==> src/rtl/prbs_ber_ctrl_pkg.sv <==
// Shared definitions for the PRBS9 bit-error-rate controller.
// Covers the polynomial tap, the default seed and the FSM state encoding.
package prbs_ber_ctrl_pkg;

    localparam int PRBS_N = 9;
    localparam int FB_TAP = 5;
    localparam logic [PRBS_N-1:0] DEFAULT_SEED = 9'h1AA;

    typedef enum logic [1:0] {
        ST_IDLE    = 2'd0,
        ST_ACQUIRE = 2'd1,
        ST_CHECK   = 2'd2,
        ST_DONE    = 2'd3
    } state_e;

    // x^9 + x^5 + 1 in right-shift form taps reg[4] and reg[0]
    function automatic logic prbs9_fb(input logic [PRBS_N-1:0] s);
        return s[PRBS_N-FB_TAP] ^ s[0];
    endfunction

endpackage

==> src/rtl/prbs_ber_ctrl_if.sv <==
// Control, bit-serial loopback and result signals of the BER controller.
// The master side drives the i_* signals and observes the o_* signals.
interface prbs_ber_ctrl_if #(parameter int CNT_W = 32);

    logic             i_start;
    logic             i_abort;
    logic [CNT_W-1:0] i_num_bits;
    logic             i_tx_ready;
    logic             i_rx_bit;
    logic             i_rx_valid;
    logic             o_tx_bit;
    logic             o_tx_valid;
    logic             o_lock;
    logic             o_busy;
    logic             o_done;
    logic [CNT_W-1:0] o_bit_cnt;
    logic [CNT_W-1:0] o_err_cnt;
    logic [7:0]       o_relock_cnt;

    modport master (
        output i_start, i_abort, i_num_bits, i_tx_ready, i_rx_bit, i_rx_valid,
        input  o_tx_bit, o_tx_valid, o_lock, o_busy, o_done,
               o_bit_cnt, o_err_cnt, o_relock_cnt
    );

    modport slave (
        input  i_start, i_abort, i_num_bits, i_tx_ready, i_rx_bit, i_rx_valid,
        output o_tx_bit, o_tx_valid, o_lock, o_busy, o_done,
               o_bit_cnt, o_err_cnt, o_relock_cnt
    );

endinterface

==> src/rtl/prbs_ber_ctrl_lfsr.sv <==
// Right-shift Fibonacci LFSR generator; the output bit is reg[0].
// i_load reloads SEED and takes priority over i_en.
module prbs_ber_ctrl_lfsr
    import prbs_ber_ctrl_pkg::*;
#(
    parameter int               PRBSn = PRBS_N,
    parameter int               TAP   = FB_TAP,
    parameter logic [PRBSn-1:0] SEED  = DEFAULT_SEED
) (
    input  logic i_clk,
    input  logic i_load,
    input  logic i_en,
    output logic o_bit
);

    logic [PRBSn-1:0] lfsr_q, lfsr_d;

    always_comb begin
        lfsr_d = lfsr_q;
        if (i_load) begin
            lfsr_d = SEED;
        end else if (i_en) begin
            lfsr_d = {lfsr_q[PRBSn-TAP] ^ lfsr_q[0], lfsr_q[PRBSn-1:1]};
        end
    end

    always_ff @(posedge i_clk) begin
        lfsr_q <= lfsr_d;
    end

    assign o_bit = lfsr_q[0];

endmodule

==> src/rtl/prbs_ber_ctrl.sv <==
// PRBS9 BER controller: paces/reseeds the TX generator, self-synchronises the
// RX checker and counts checked bits, errors and lock losses per run.
module prbs_ber_ctrl
    import prbs_ber_ctrl_pkg::*;
#(
    parameter int               PRBSn    = PRBS_N,
    parameter logic [PRBSn-1:0] SEED     = DEFAULT_SEED,
    parameter int               CNT_W    = 32,
    parameter int               LOCK_WIN = 64,
    parameter int               LOSS_THR = 8
) (
    input  logic            i_clk,
    input  logic            i_reset,
    prbs_ber_ctrl_if.slave  bus
);

    localparam int BLK_W  = $clog2(LOCK_WIN + 1);
    localparam int BERR_W = $clog2(LOSS_THR + 1);
    localparam int ACQ_W  = $clog2(PRBSn + 1);

    state_e            state_q, state_d;
    logic [PRBSn-1:0]  chk_q, chk_d;
    logic [ACQ_W-1:0]  acq_cnt_q, acq_cnt_d;
    logic [BLK_W-1:0]  blk_cnt_q, blk_cnt_d, blk_cnt_inc;
    logic [BERR_W-1:0] blk_err_q, blk_err_d, blk_err_inc;
    logic [CNT_W-1:0]  num_bits_q, num_bits_d;
    logic [CNT_W-1:0]  bit_cnt_q, bit_cnt_d;
    logic [CNT_W-1:0]  err_cnt_q, err_cnt_d;
    logic [7:0]        relock_cnt_q, relock_cnt_d;
    logic              gen_rst_q, gen_rst_d;
    logic              busy, exp_bit, rx_err, gen_bit;

    always_comb begin
        state_d      = state_q;
        chk_d        = chk_q;
        acq_cnt_d    = acq_cnt_q;
        blk_cnt_d    = blk_cnt_q;
        blk_err_d    = blk_err_q;
        num_bits_d   = num_bits_q;
        bit_cnt_d    = bit_cnt_q;
        err_cnt_d    = err_cnt_q;
        relock_cnt_d = relock_cnt_q;
        gen_rst_d    = 1'b0;
        exp_bit      = chk_q[PRBSn-FB_TAP] ^ chk_q[0];
        rx_err       = bus.i_rx_bit ^ exp_bit;
        blk_cnt_inc  = blk_cnt_q + 1'b1;
        blk_err_inc  = blk_err_q + BERR_W'(rx_err);

        if (bus.i_abort) begin
            state_d = ST_IDLE;
        end else begin
            case (state_q)
                ST_IDLE, ST_DONE: begin
                    if (bus.i_start) begin
                        state_d      = ST_ACQUIRE;
                        chk_d        = '0;
                        acq_cnt_d    = '0;
                        blk_cnt_d    = '0;
                        blk_err_d    = '0;
                        num_bits_d   = bus.i_num_bits;
                        bit_cnt_d    = '0;
                        err_cnt_d    = '0;
                        relock_cnt_d = '0;
                        gen_rst_d    = 1'b1;
                    end
                end
                ST_ACQUIRE: begin
                    if (bus.i_rx_valid) begin
                        chk_d     = {bus.i_rx_bit, chk_q[PRBSn-1:1]};
                        acq_cnt_d = acq_cnt_q + 1'b1;
                        if (acq_cnt_q == ACQ_W'(PRBSn - 1)) begin
                            acq_cnt_d = '0;
                            state_d   = (num_bits_q == '0) ? ST_DONE : ST_CHECK;
                        end
                    end
                end
                ST_CHECK: begin
                    if (bus.i_rx_valid) begin
                        // Shift in the predicted bit so a line error cannot corrupt the checker
                        chk_d     = {exp_bit, chk_q[PRBSn-1:1]};
                        bit_cnt_d = bit_cnt_q + 1'b1;
                        blk_cnt_d = blk_cnt_inc;
                        blk_err_d = blk_err_inc;
                        if (rx_err && (err_cnt_q != '1)) begin
                            err_cnt_d = err_cnt_q + 1'b1;
                        end
                        if (bit_cnt_d == num_bits_q) begin
                            state_d = ST_DONE;
                        end else if (blk_err_inc == BERR_W'(LOSS_THR)) begin
                            state_d   = ST_ACQUIRE;
                            acq_cnt_d = '0;
                            blk_cnt_d = '0;
                            blk_err_d = '0;
                            if (relock_cnt_q != 8'hFF) begin
                                relock_cnt_d = relock_cnt_q + 1'b1;
                            end
                        end else if (blk_cnt_inc == BLK_W'(LOCK_WIN)) begin
                            blk_cnt_d = '0;
                            blk_err_d = '0;
                        end
                    end
                end
                default: state_d = ST_IDLE;
            endcase
        end
    end

    always_ff @(posedge i_clk) begin
        if (i_reset) begin
            state_q      <= ST_IDLE;
            chk_q        <= '0;
            acq_cnt_q    <= '0;
            blk_cnt_q    <= '0;
            blk_err_q    <= '0;
            num_bits_q   <= '0;
            bit_cnt_q    <= '0;
            err_cnt_q    <= '0;
            relock_cnt_q <= '0;
            gen_rst_q    <= 1'b1;
        end else begin
            state_q      <= state_d;
            chk_q        <= chk_d;
            acq_cnt_q    <= acq_cnt_d;
            blk_cnt_q    <= blk_cnt_d;
            blk_err_q    <= blk_err_d;
            num_bits_q   <= num_bits_d;
            bit_cnt_q    <= bit_cnt_d;
            err_cnt_q    <= err_cnt_d;
            relock_cnt_q <= relock_cnt_d;
            gen_rst_q    <= gen_rst_d;
        end
    end

    // i_reset also loads the seed directly so o_tx_bit is defined right after reset
    prbs_ber_ctrl_lfsr #(
        .PRBSn (PRBSn),
        .TAP   (FB_TAP),
        .SEED  (SEED)
    ) u_gen (
        .i_clk  (i_clk),
        .i_load (i_reset | gen_rst_q),
        .i_en   (busy & bus.i_tx_ready & ~gen_rst_q),
        .o_bit  (gen_bit)
    );

    assign busy             = (state_q == ST_ACQUIRE) || (state_q == ST_CHECK);
    assign bus.o_busy       = busy;
    assign bus.o_done       = (state_q == ST_DONE);
    assign bus.o_lock       = (state_q == ST_CHECK);
    assign bus.o_tx_valid   = busy & ~gen_rst_q;
    assign bus.o_tx_bit     = gen_bit;
    assign bus.o_bit_cnt    = bit_cnt_q;
    assign bus.o_err_cnt    = err_cnt_q;
    assign bus.o_relock_cnt = relock_cnt_q;

endmodule

==> src/flat_wrapper.sv <==
// flat-port wrapper written by rule: the top's interface ports become plain ports
module prbs_ber_ctrl_flat import prbs_ber_ctrl_pkg::*;
#(
    parameter int               PRBSn    = PRBS_N,
    parameter logic [PRBSn-1:0] SEED     = DEFAULT_SEED,
    parameter int               CNT_W    = 32,
    parameter int               LOCK_WIN = 64,
    parameter int               LOSS_THR = 8
)
  (i_clk, i_reset, bus_i_start, bus_i_abort, bus_i_num_bits, bus_i_tx_ready, bus_i_rx_bit, bus_i_rx_valid, bus_o_tx_bit, bus_o_tx_valid, bus_o_lock, bus_o_busy, bus_o_done, bus_o_bit_cnt, bus_o_err_cnt, bus_o_relock_cnt);
  prbs_ber_ctrl_if #(.CNT_W(CNT_W)) bus_i ();
  input  logic i_clk;
  input  logic i_reset;
  input wire logic [$bits(bus_i.i_start)-1:0] bus_i_start;
  input wire logic [$bits(bus_i.i_abort)-1:0] bus_i_abort;
  input wire logic [$bits(bus_i.i_num_bits)-1:0] bus_i_num_bits;
  input wire logic [$bits(bus_i.i_tx_ready)-1:0] bus_i_tx_ready;
  input wire logic [$bits(bus_i.i_rx_bit)-1:0] bus_i_rx_bit;
  input wire logic [$bits(bus_i.i_rx_valid)-1:0] bus_i_rx_valid;
  output wire logic [$bits(bus_i.o_tx_bit)-1:0] bus_o_tx_bit;
  output wire logic [$bits(bus_i.o_tx_valid)-1:0] bus_o_tx_valid;
  output wire logic [$bits(bus_i.o_lock)-1:0] bus_o_lock;
  output wire logic [$bits(bus_i.o_busy)-1:0] bus_o_busy;
  output wire logic [$bits(bus_i.o_done)-1:0] bus_o_done;
  output wire logic [$bits(bus_i.o_bit_cnt)-1:0] bus_o_bit_cnt;
  output wire logic [$bits(bus_i.o_err_cnt)-1:0] bus_o_err_cnt;
  output wire logic [$bits(bus_i.o_relock_cnt)-1:0] bus_o_relock_cnt;
  assign bus_i.i_start = bus_i_start;
  assign bus_i.i_abort = bus_i_abort;
  assign bus_i.i_num_bits = bus_i_num_bits;
  assign bus_i.i_tx_ready = bus_i_tx_ready;
  assign bus_i.i_rx_bit = bus_i_rx_bit;
  assign bus_i.i_rx_valid = bus_i_rx_valid;
  assign bus_o_tx_bit = bus_i.o_tx_bit;
  assign bus_o_tx_valid = bus_i.o_tx_valid;
  assign bus_o_lock = bus_i.o_lock;
  assign bus_o_busy = bus_i.o_busy;
  assign bus_o_done = bus_i.o_done;
  assign bus_o_bit_cnt = bus_i.o_bit_cnt;
  assign bus_o_err_cnt = bus_i.o_err_cnt;
  assign bus_o_relock_cnt = bus_i.o_relock_cnt;
  prbs_ber_ctrl #(.PRBSn(PRBSn), .SEED(SEED), .CNT_W(CNT_W), .LOCK_WIN(LOCK_WIN), .LOSS_THR(LOSS_THR)) u_core (.i_clk(i_clk), .i_reset(i_reset), .bus(bus_i));
endmodule
==> config.mk <==
export PLATFORM = asap7
export DESIGN_NAME = prbs_ber_ctrl_flat
export DESIGN_NICKNAME = d
export VERILOG_FILES = /design/src/rtl/prbs_ber_ctrl_pkg.sv /design/src/rtl/prbs_ber_ctrl_if.sv /design/src/rtl/prbs_ber_ctrl_lfsr.sv /design/src/rtl/prbs_ber_ctrl.sv /design/src/flat_wrapper.sv
export SDC_FILE = /design/constraint.sdc
export NUM_CORES = 1
export LEC_CHECK = 0
export BUFFER_PORTS_ARGS = -buffer_cell BUFx2_ASAP7_75t_R
export CAP_MARGIN = 20
export CORE_ASPECT_RATIO = 2
export CORE_MARGIN = 1
export CORE_UTILIZATION = 48
export CORNER = TC
export DETAILED_ROUTE_END_ITERATION = 7
export PLACE_DENSITY = 0.69
export SLEW_MARGIN = 0
export SYNTH_ARGS = -nofsm -noshare
export SYNTH_HDL_FRONTEND = slang
export SYNTH_SLANG_ARGS = --single-unit
==> constraint.sdc <==
# times in ps, capacitances in fF
create_clock -name i_clk -period 519 [get_ports i_clk]
set_input_delay 103.8 -clock i_clk [delete_from_list [all_inputs] [get_ports i_clk]]
set_output_delay 103.8 -clock i_clk [all_outputs]
set_load 3 [all_outputs]
==> results.tsv, run 1 <==
metric	value	unit
Max VDD drop	3.36	mV
Tcrit/Tclk final	99.0	%
startpoint types	flop	
Worst-path clk slew	12	ps
Global Route Usage Sum	11.8	%
drt wl/cell	2.42	um
Post-CTS Setup Bufs	0	
1st-iter DRT viols	138	
Mapped Cells	1028	
Synth Register Bits	140	
mapped cell area	125	um2
Die Span Y	24.9	um
syn avg cell area	0.122	um2
commonest cells in the netlist	DFFHQNx1 (140), INVx1 (115), NAND2x1 (83)	
multi-input combinational cell area	74.8	um2
RSZ-0062 raised after global routing	false	
post-DR vias/cell	7.54	
Routed WL	3200	um
most common cell in the netlist	DFFHQNx1	
DR WL M4	222	um
sequential element share of the synthesized area	32.6	%
DRT M2 WL	969	um
CTS tree	done	
GP Congestion	0.593	
worst hold-check path type	in -> reg	
Period minus WS final	514	ps
vias in the first global route	9437	
CTS root buffer	BUFx8	
post-cts resize count	0	
I/O pin cnt	116	
grt ovf	0	
Clk Latency, worst-skew pair	84	ps
number of nets in the layout	1181	
Buf/Inv on CP	0	
Die ar.	334	um2
fin util	56.2	%
final non-filler cell total	1322	
initial core utilization	48.5	%
fmax	1.95	GHz
drt pass-1 iters	5	
power density cells	6120	nW/um2
Synth top area share	32.6	%
post-synth top area cell	DFFHQNx1	
final hold vios	0	
max cap viols	0	
max_slew headroom	36.9	%
drt drc	0	
top cells by area, synth	DFFHQNx1 (33%), NAND2x1 (5.8%), AO21x1 (5.2%)	
ys flop type	DFFHQNx1	
Layout area overhead	15.9	%
Worst-Margin Slew	202	ps
crit-path leading delay family	simple AND/OR/NAND/NOR gates	
fillers	1412	
Setup TNS Final	0	ps
CTS H-tree lvls	4	
CP required	579	ps
Buffers on Ports	115	
Largest stage delay, worst path	74	ps
crit path DAT	574	ps
Slew Viols, Final	0	
register area	40.8	um2
Max Clock Skew	12.6	ps
ant diodes	0	
Num CTS Buffers	17	
site row count	84	
layout cell share with drive strength beyond 1	34.2	%
number of distinct library cells after synthesis	41	
Final HPWL DP	2500	um
DIE WIDTH	13.4	um
M3 Routed Length	1810	um
Post-CTS Hold Fix Bufs	0	
CP Max Fanout	12	
status	finished, final reports clean	
Detail Route Antenna Nets	0	
core box area	258	um2
CP Class	reg -> reg	
synthesized net count	1067	
Yosys warnings	1	
global-route wire length before repair	4840	um
CTS Sinks	140	
CP Capture Type	flop	
largest net degree at the start of global routing	74	
Leakage Power	140	nW
ys async rst share	0	%
Placed Cells incl. Taps	1291	
CTS max path bufs	2	
vias	9967	
Slowest-stage cell, CP	OR3x1	
Cell Chain, Critical Path	OR3x1 -> OR3x1 -> OA211x2 -> AO21x1 -> OR4x1 -> OR4x1 -> OR5x2 -> NAND2x2 -> AND4x2	
final number of setup-violating endpoints	0	
state kept, by name, indices dropped and copies added (netlist names):
signal / count
u_core.bus.o_err_cnt: 32
u_core.acq_cnt_q: 4
u_core.state_q: 2
u_core.blk_err_q: 4
u_core.blk_cnt_q: 7
u_core.u_gen.lfsr_q: 9
u_core.chk_q: 9
u_core.bus.o_relock_cnt: 8
u_core.num_bits_q: 32
u_core.bus.o_bit_cnt: 32
u_core.gen_rst_q: 1
layer usage:
metal	track usage [%]	part of all wire, %	up-vias
M2	19.8	30	5418
M4	2.95	6.9	127
M7	0	0	-
M6	0	0	0
M3	28.0	57	562
M1	-	-	3858
M5	5.71	6.2	2
cells by family (layout without fill, tap and decap cells):
| group | Yosys count | count (layout) | synth area share (%) |
|---|---|---|---|
| XOR/XNOR | 38 | 38 | 4.88 |
| AO/OA/AOI/OAI | 247 | 247 | 22.4 |
| AND/OR/NAND/NOR | 427 | 427 | 32.4 |
| flip-flops | 140 | 140 | 32.6 |
| buffers and inverters | 176 | 302 | 7.80 |
report_power, final:
group	total [mW]	internal [mW]	switching, mW
registers	0.345	0.333	0.0119
logic	0.0967	0.0470	0.0497
clock network	0.447	0.303	0.143
total	0.889	0.684	0.205
through the flow:
step | hold slack, ps | setup slack, ps | instance area (um2) | total power, mW
2_1_floorplan | 52.6 | 27.5 | 125 | 0.433
3_3_place_gp | 54.2 | 23.1 | 138 | 0.449
3_5_place_dp | 54.8 | 19.0 | 138 | 0.450
4_1_cts | 52.2 | 15.6 | 145 | 0.891
5_1_grt | 52.2 | 2.14 | 145 | 0.907
6_report | 53.7 | 5.00 | 145 | 0.889
worst register-to-register path, delay by kind of cell, from the launching register on:
kind,cells,stage delay [ps]
AO/OA/AOI/OAI,2,74
flip-flops,1,53
AND/OR/NAND/NOR,7,364
worst paths after layout:
path                                                              start                                       to  slack, ps  depth (start not counted)
worst max-delay path               u_core.bus.o_bit_cnt[2]$_SDFFE_PP0P_         u_core.blk_cnt_q[4]$_SDFFE_PP0P_          5                          9
worst min-delay path                                  bus_i_num_bits[3]        u_core.num_bits_q[3]$_SDFFE_PP0P_         54                          2
worst max register to register     u_core.bus.o_bit_cnt[2]$_SDFFE_PP0P_         u_core.blk_cnt_q[4]$_SDFFE_PP0P_          5                          9
worst min register to register  u_core.bus.o_relock_cnt[7]$_SDFFE_PP0P_  u_core.bus.o_relock_cnt[7]$_SDFFE_PP0P_         55                          1
final cells by class:
cell class,instances,share of cell area [%]
Clock buffer,30,5.23
Clock inverter,1,0.0502
Inverter,115,3.47
Multi-Input combinational cell,712,51.5
Sequential cell,140,28.1
Tap cell,168,3.37
Timing Repair Buffer,156,8.32
cell usage in the layout (no fill, tap or decap), types with 34 or more instances in the layout:
| master | count |
|---|---|
| OA21x2 | 37 |
| INVx1 | 114 |
| OR3x1 | 64 |
| AO21x1 | 75 |
| NOR2x1 | 48 |
| AND3x1 | 41 |
| OR4x1 | 41 |
| BUFx2 | 118 |
| OA211x2 | 43 |
| BUFx3 | 39 |
| NAND2x1 | 83 |
| DFFHQNx1 | 140 |
| OR2x2 | 34 |
| AND2x2 | 41 |
(Power assumes the default switching activity.)
==> run 2, diff against run 1 <==
- GPL_TIMING_DRIVEN: not set -> 0
- SLEW_MARGIN: 0 -> not set
==> results.tsv, run 2 (same netlist as run 1, synthesis figures left out) <==
metric	value	unit
Tcrit/Tclk final	99.3	%
Setup TNS Final	0	ps
Max Clock Skew	7.82	ps
Most common cell on crit path	OR3x1	
layout cell share with drive strength beyond 1	36.2	%
global-route wire length before repair	5010	um
Largest stage delay, worst path	65	ps
drt wl/cell	2.51	um
site row count	84	
Period minus WS final	515	ps
Cell Chain, Critical Path	BUFx2 -> OR3x2 -> OR3x1 -> BUFx6f -> OR3x1 -> AO33x2 -> OR5x1 -> OR4x1 -> OR5x2 -> NAND2x2 -> AND4x2	
vias in the first global route	9272	
CP Max Fanout	8	
clock network power share	49.9	%
drt pass-1 iters	4	
Worst-Margin Slew	94.4	ps
Power, Total	894	uW
Clk Latency, worst-skew pair	81	ps
Int Pwr	676	uW
grt ovf	0	
Slowest-stage cell, CP	OR5x2	
final hold vios	0	
Die Span Y	24.9	um
initial core utilization	48.5	%
CP required	582	ps
Num CTS Buffers	17	
ant diodes	0	
hold slack final	54.3	ps
CTS tree	done	
Detail Route Antenna Nets	0	
crit path DAT	579	ps
Routed WL	3390	um
switch share	24.4	%
Layout area overhead	17.7	%
Worst-path clk slew	13	ps
worst hold-check path type	reg -> reg	
fmax	1.94	GHz
switching power total	218	uW
DIE WIDTH	13.4	um
CP Class	reg -> reg	
Comb pwr share	11.5	%
CTS max path bufs	2	
CTS H-tree lvls	4	
Slew Viols, Final	0	
RSZ-0062 raised after global routing	true	
drt drc	0	
core box area	258	um2
CTS root buffer	BUFx8	
Final HPWL DP	2680	um
1st-iter DRT viols	237	
max_slew headroom	70.5	%
Leakage Power	142	nW
I/O pin cnt	116	
CP Capture Type	flop	
status	finished, final reports clean	
most frequent cells in the layout	BUFx2 (165), DFFHQNx1 (139), INVx1 (115), NAND2x1 (83), AO21x1 (75)	
vias	10100	
post-DR vias/cell	7.46	
Die ar.	334	um2
number of nets in the layout	1209	
final number of setup-violating endpoints	0	
startpoint types	flop	
power density cells	6060	nW/um2
CTS Sinks	140	
Max VDD drop	3.45	mV
max cap viols	0	
GP Congestion	0.588	
commonest non-fill, non-tap cell in the layout	BUFx2	
Global Route Usage Sum	12.3	%
largest net degree at the start of global routing	17	
Buffers on Ports	114	
sequential power share	38.6	%
-- run 2: path summary, 6_finish.rpt --
kind | from | end | slack (ps) | depth (start not counted)
setup reg to reg | u_core.bus.o_bit_cnt[0]$_SDFFE_PP0P_ | u_core.blk_cnt_q[2]$_SDFFE_PP0P_ | 4 | 11
hold reg to reg | u_core.bus.o_relock_cnt[7]$_SDFFE_PP0P_ | u_core.bus.o_relock_cnt[7]$_SDFFE_PP0P_ | 54 | 1
setup / recovery | u_core.bus.o_bit_cnt[0]$_SDFFE_PP0P_ | u_core.blk_cnt_q[2]$_SDFFE_PP0P_ | 4 | 11
hold / removal | u_core.bus.o_relock_cnt[7]$_SDFFE_PP0P_ | u_core.bus.o_relock_cnt[7]$_SDFFE_PP0P_ | 54 | 1
-- run 2: cell type report --
cell class                 count  area (um2)
sequential                   140        40.8
inverter                     115        5.03
clock buffer                  27        7.19
timing repair buffer         123        9.16
fill                        1447         111
buffer                        61        4.87
multi-input combinational    712        75.1
tap                          168        4.90
clock inverter                 5       0.437
-- run 2: critical path, delay by kind of cell (launching register included) --
family | cells | cell delay (ps)
simple gates | 8 | 341
flops | 1 | 47
compound gates | 1 | 50
buf+inv | 2 | 56
-- run 2: metrics by stage --
stage | setup slack, ps | area [um2] | cells | utilization [%]
after floorplan | 27.5 | 125 | 1028 | -
after global placement | -17.8 | 139 | 1310 | 53.6
after detailed placement | -20.0 | 139 | 1310 | 53.6
after CTS | 1.49 | 147 | 1346 | 56.8
after global routing | -1.72 | 148 | 1351 | 57.1
final | 3.69 | 148 | 1351 | 57.1
-- run 2: routing by layer --
layer | vias up | wire, um | track usage [%] | share of wire [%]
M7 | - | 0 | 0 | 0
M6 | 0 | 0 | 0 | 0
M5 | 0 | 133 | 4.64 | 3.9
M4 | 109 | 217 | 2.92 | 6.4
M3 | 533 | 1990 | 30.3 | 59
M2 | 5516 | 1040 | 21.1 | 31
M1 | 3914 | - | - | -
-- run 2: power groups by stage --
stage | logic, mW | registers [mW] | clock network [mW]
CTS | 0.102 | 0.345 | 0.448
finish | 0.103 | 0.345 | 0.447
detailed placement | 0.101 | 0.353 | 0
global route | 0.107 | 0.345 | 0.459
floorplan | 0.0827 | 0.350 | 0
global placement | 0.101 | 0.353 | 0
-- run 2: timing repair --
item,CTS,global route
endpoints found under the setup margin,18,22
resized for setup,4,6
setup buffers,4,5
hold endpoints to repair,0,0
hold buffers,0,0
pin swaps,3,6
==> run 3, diff against run 2 <==
- PLACE_DENSITY: 0.69 -> 0.8
==> results.tsv, run 3 (same netlist as run 1, synthesis figures left out) <==
metric	value	unit
Max VDD drop	3.16	mV
Worst-Margin Slew	90.0	ps
Leakage Power	144	nW
CP Capture Type	flop	
1st-iter DRT viols	255	
Die ar.	334	um2
fillers	1406	
max_slew headroom	71.9	%
RR Startpoint	u_core.bus.o_bit_cnt[0]$_SDFFE_PP0P_	
CTS root buffer	BUFx8	
Placed Cells incl. Taps	1310	
Die Span Y	24.9	um
CP Max Fanout	9	
register area	40.9	um2
GP Congestion	0.602	
drt drc	0	
largest net degree at the start of global routing	17	
Post-CTS Hold Fix Bufs	0	
Comb pwr share	10.9	%
beginning of the critical path	u_core.bus.o_bit_cnt[0]$_SDFFE_PP0P_	
global-route wire length before repair	5010	um
Int Pwr	715	uW
I/O pin cnt	116	
site row count	84	
startpoint types	flop	
final hold vios	0	
final number of setup-violating endpoints	0	
clock network power share	52.3	%
vias in the first global route	9536	
M3 Routed Length	1910	um
Tcrit/Tclk final	99.6	%
critical path capture point	u_core.acq_cnt_q[2]$_SDFFE_PP0P_	
DIE WIDTH	13.4	um
most frequent cells in the layout	BUFx2 (164), DFFHQNx1 (137), INVx1 (115), NAND2x1 (83), AO21x1 (75)	
DR WL M4	278	um
grt ovf	0	
CTS tree	done	
CP Class	reg -> reg	
crit path DAT	582	ps
power density cells	6300	nW/um2
vias	10300	
initial core utilization	48.5	%
Buffers on Ports	114	
drt wl/cell	2.47	um
Hold Path Origin	u_core.bus.o_relock_cnt[7]$_SDFFE_PP0P_	
ant diodes	0	
fmax	1.93	GHz
Detail Route Antenna Nets	0	
Worst-path clk slew	13	ps
DRT M2 WL	967	um
FF-to-FF setup slack	2	ps
worst flop-to-flop path endpoint	u_core.acq_cnt_q[2]$_SDFFE_PP0P_	
sequential power share	36.8	%
switching power total	221	uW
Layout area overhead	18.6	%
Setup TNS Final	0	ps
drt pass-1 iters	4	
core box area	258	um2
layout cell share with drive strength beyond 1	36.5	%
hold slack final	54.9	ps
number of nets in the layout	1213	
CTS max path bufs	2	
Final HPWL DP	2630	um
worst hold-check path type	reg -> reg	
Clk Latency, worst-skew pair	81	ps
CTS H-tree lvls	4	
final non-filler cell total	1355	
Period minus WS final	517	ps
post-DR vias/cell	7.59	
Slew Viols, Final	0	
Num CTS Buffers	17	
switch share	23.6	%
CTS Sinks	140	
Reg2Reg Depth	12	
commonest non-fill, non-tap cell in the layout	BUFx2	
Power, Total	936	uW
Global Route Usage Sum	12.2	%
max cap viols	0	
status	finished, final reports clean	
Routed WL	3350	um
multi-input combinational cell area	74.9	um2
Max Clock Skew	8.80	ps
CP required	584	ps
run 3: cell count changes in the layout (fill, tap and decap cells not counted), sizes merged:
cell     delta
BUF         +2
INV         +1
CKINVDC     +1
run 3: power by group through the flow:
stage / clock, mW / combinational, mW / sequential [mW]
finish: 0.490 / 0.102 / 0.345
floorplan: 0 / 0.0827 / 0.350
global route: 0.503 / 0.106 / 0.345
CTS: 0.492 / 0.101 / 0.345
global placement: 0 / 0.0996 / 0.353
detailed placement: 0 / 0.100 / 0.353
run 3: stage by stage:
stage	cell area (um2)	util [%]	setup WS, ps
after global routing	149	57.5	-0.169
after CTS	148	57.2	1.53
after floorplan	125	-	27.5
after global placement	139	53.6	-12.4
final	149	57.5	1.98
after detailed placement	139	53.6	-14.8
run 3: worst min-delay path by stage:
stage	depth (start not counted)	end	slack (ps)
floorplan	1	u_core.bus.o_relock_cnt[7]$_SDFFE_PP0P_	53
global placement	1	u_core.bus.o_relock_cnt[7]$_SDFFE_PP0P_	54
detailed placement	1	u_core.bus.o_relock_cnt[7]$_SDFFE_PP0P_	55
CTS	2	u_core.num_bits_q[17]$_SDFFE_PP0P_	51
global route	2	u_core.num_bits_q[4]$_SDFFE_PP0P_	52
finish	1	u_core.bus.o_relock_cnt[7]$_SDFFE_PP0P_	55
run 3: what timing repair did:
| item | CTS | global route |
|---|---|---|
| gates resized for setup | 4 | 6 |
| setup buffers | 4 | 9 |
| pin swaps | 2 | 6 |
| setup endpoints to repair | 14 | 15 |
run 3: routing by layer:
metal	track usage, %	part of all wire [%]	vias to the layer above
M2	20.5	29	5534
M6	0	0	0
M4	3.35	8.3	144
M5	5.44	5.9	0
M7	0	0	-
M3	29.3	57	690
M1	-	-	3920
run 3: final cells by class:
| class | instances | share of cell area (%) |
|---|---|---|
| multi-input cells | 712 | 50.4 |
| repair buffers | 127 | 6.35 |
| clock inverters | 7 | 0.549 |
| flip-flops and latches | 140 | 27.5 |
| well taps | 168 | 3.29 |
| inverters | 115 | 3.38 |
| clock buffers | 25 | 5.30 |
| plain buffers | 61 | 3.26 |
run 3: critical path, stage by stage (launching register included):
cell and delay [ps]:
DFFHQNx1 47, BUFx2 32, OR3x2 45, BUFx3 24, OR3x1 40, OR2x2 30
BUFx3 26, XOR2x2 36, AND5x1 41, AND5x1 45, AND5x1 69, OA21x2 37
OA21x2 21
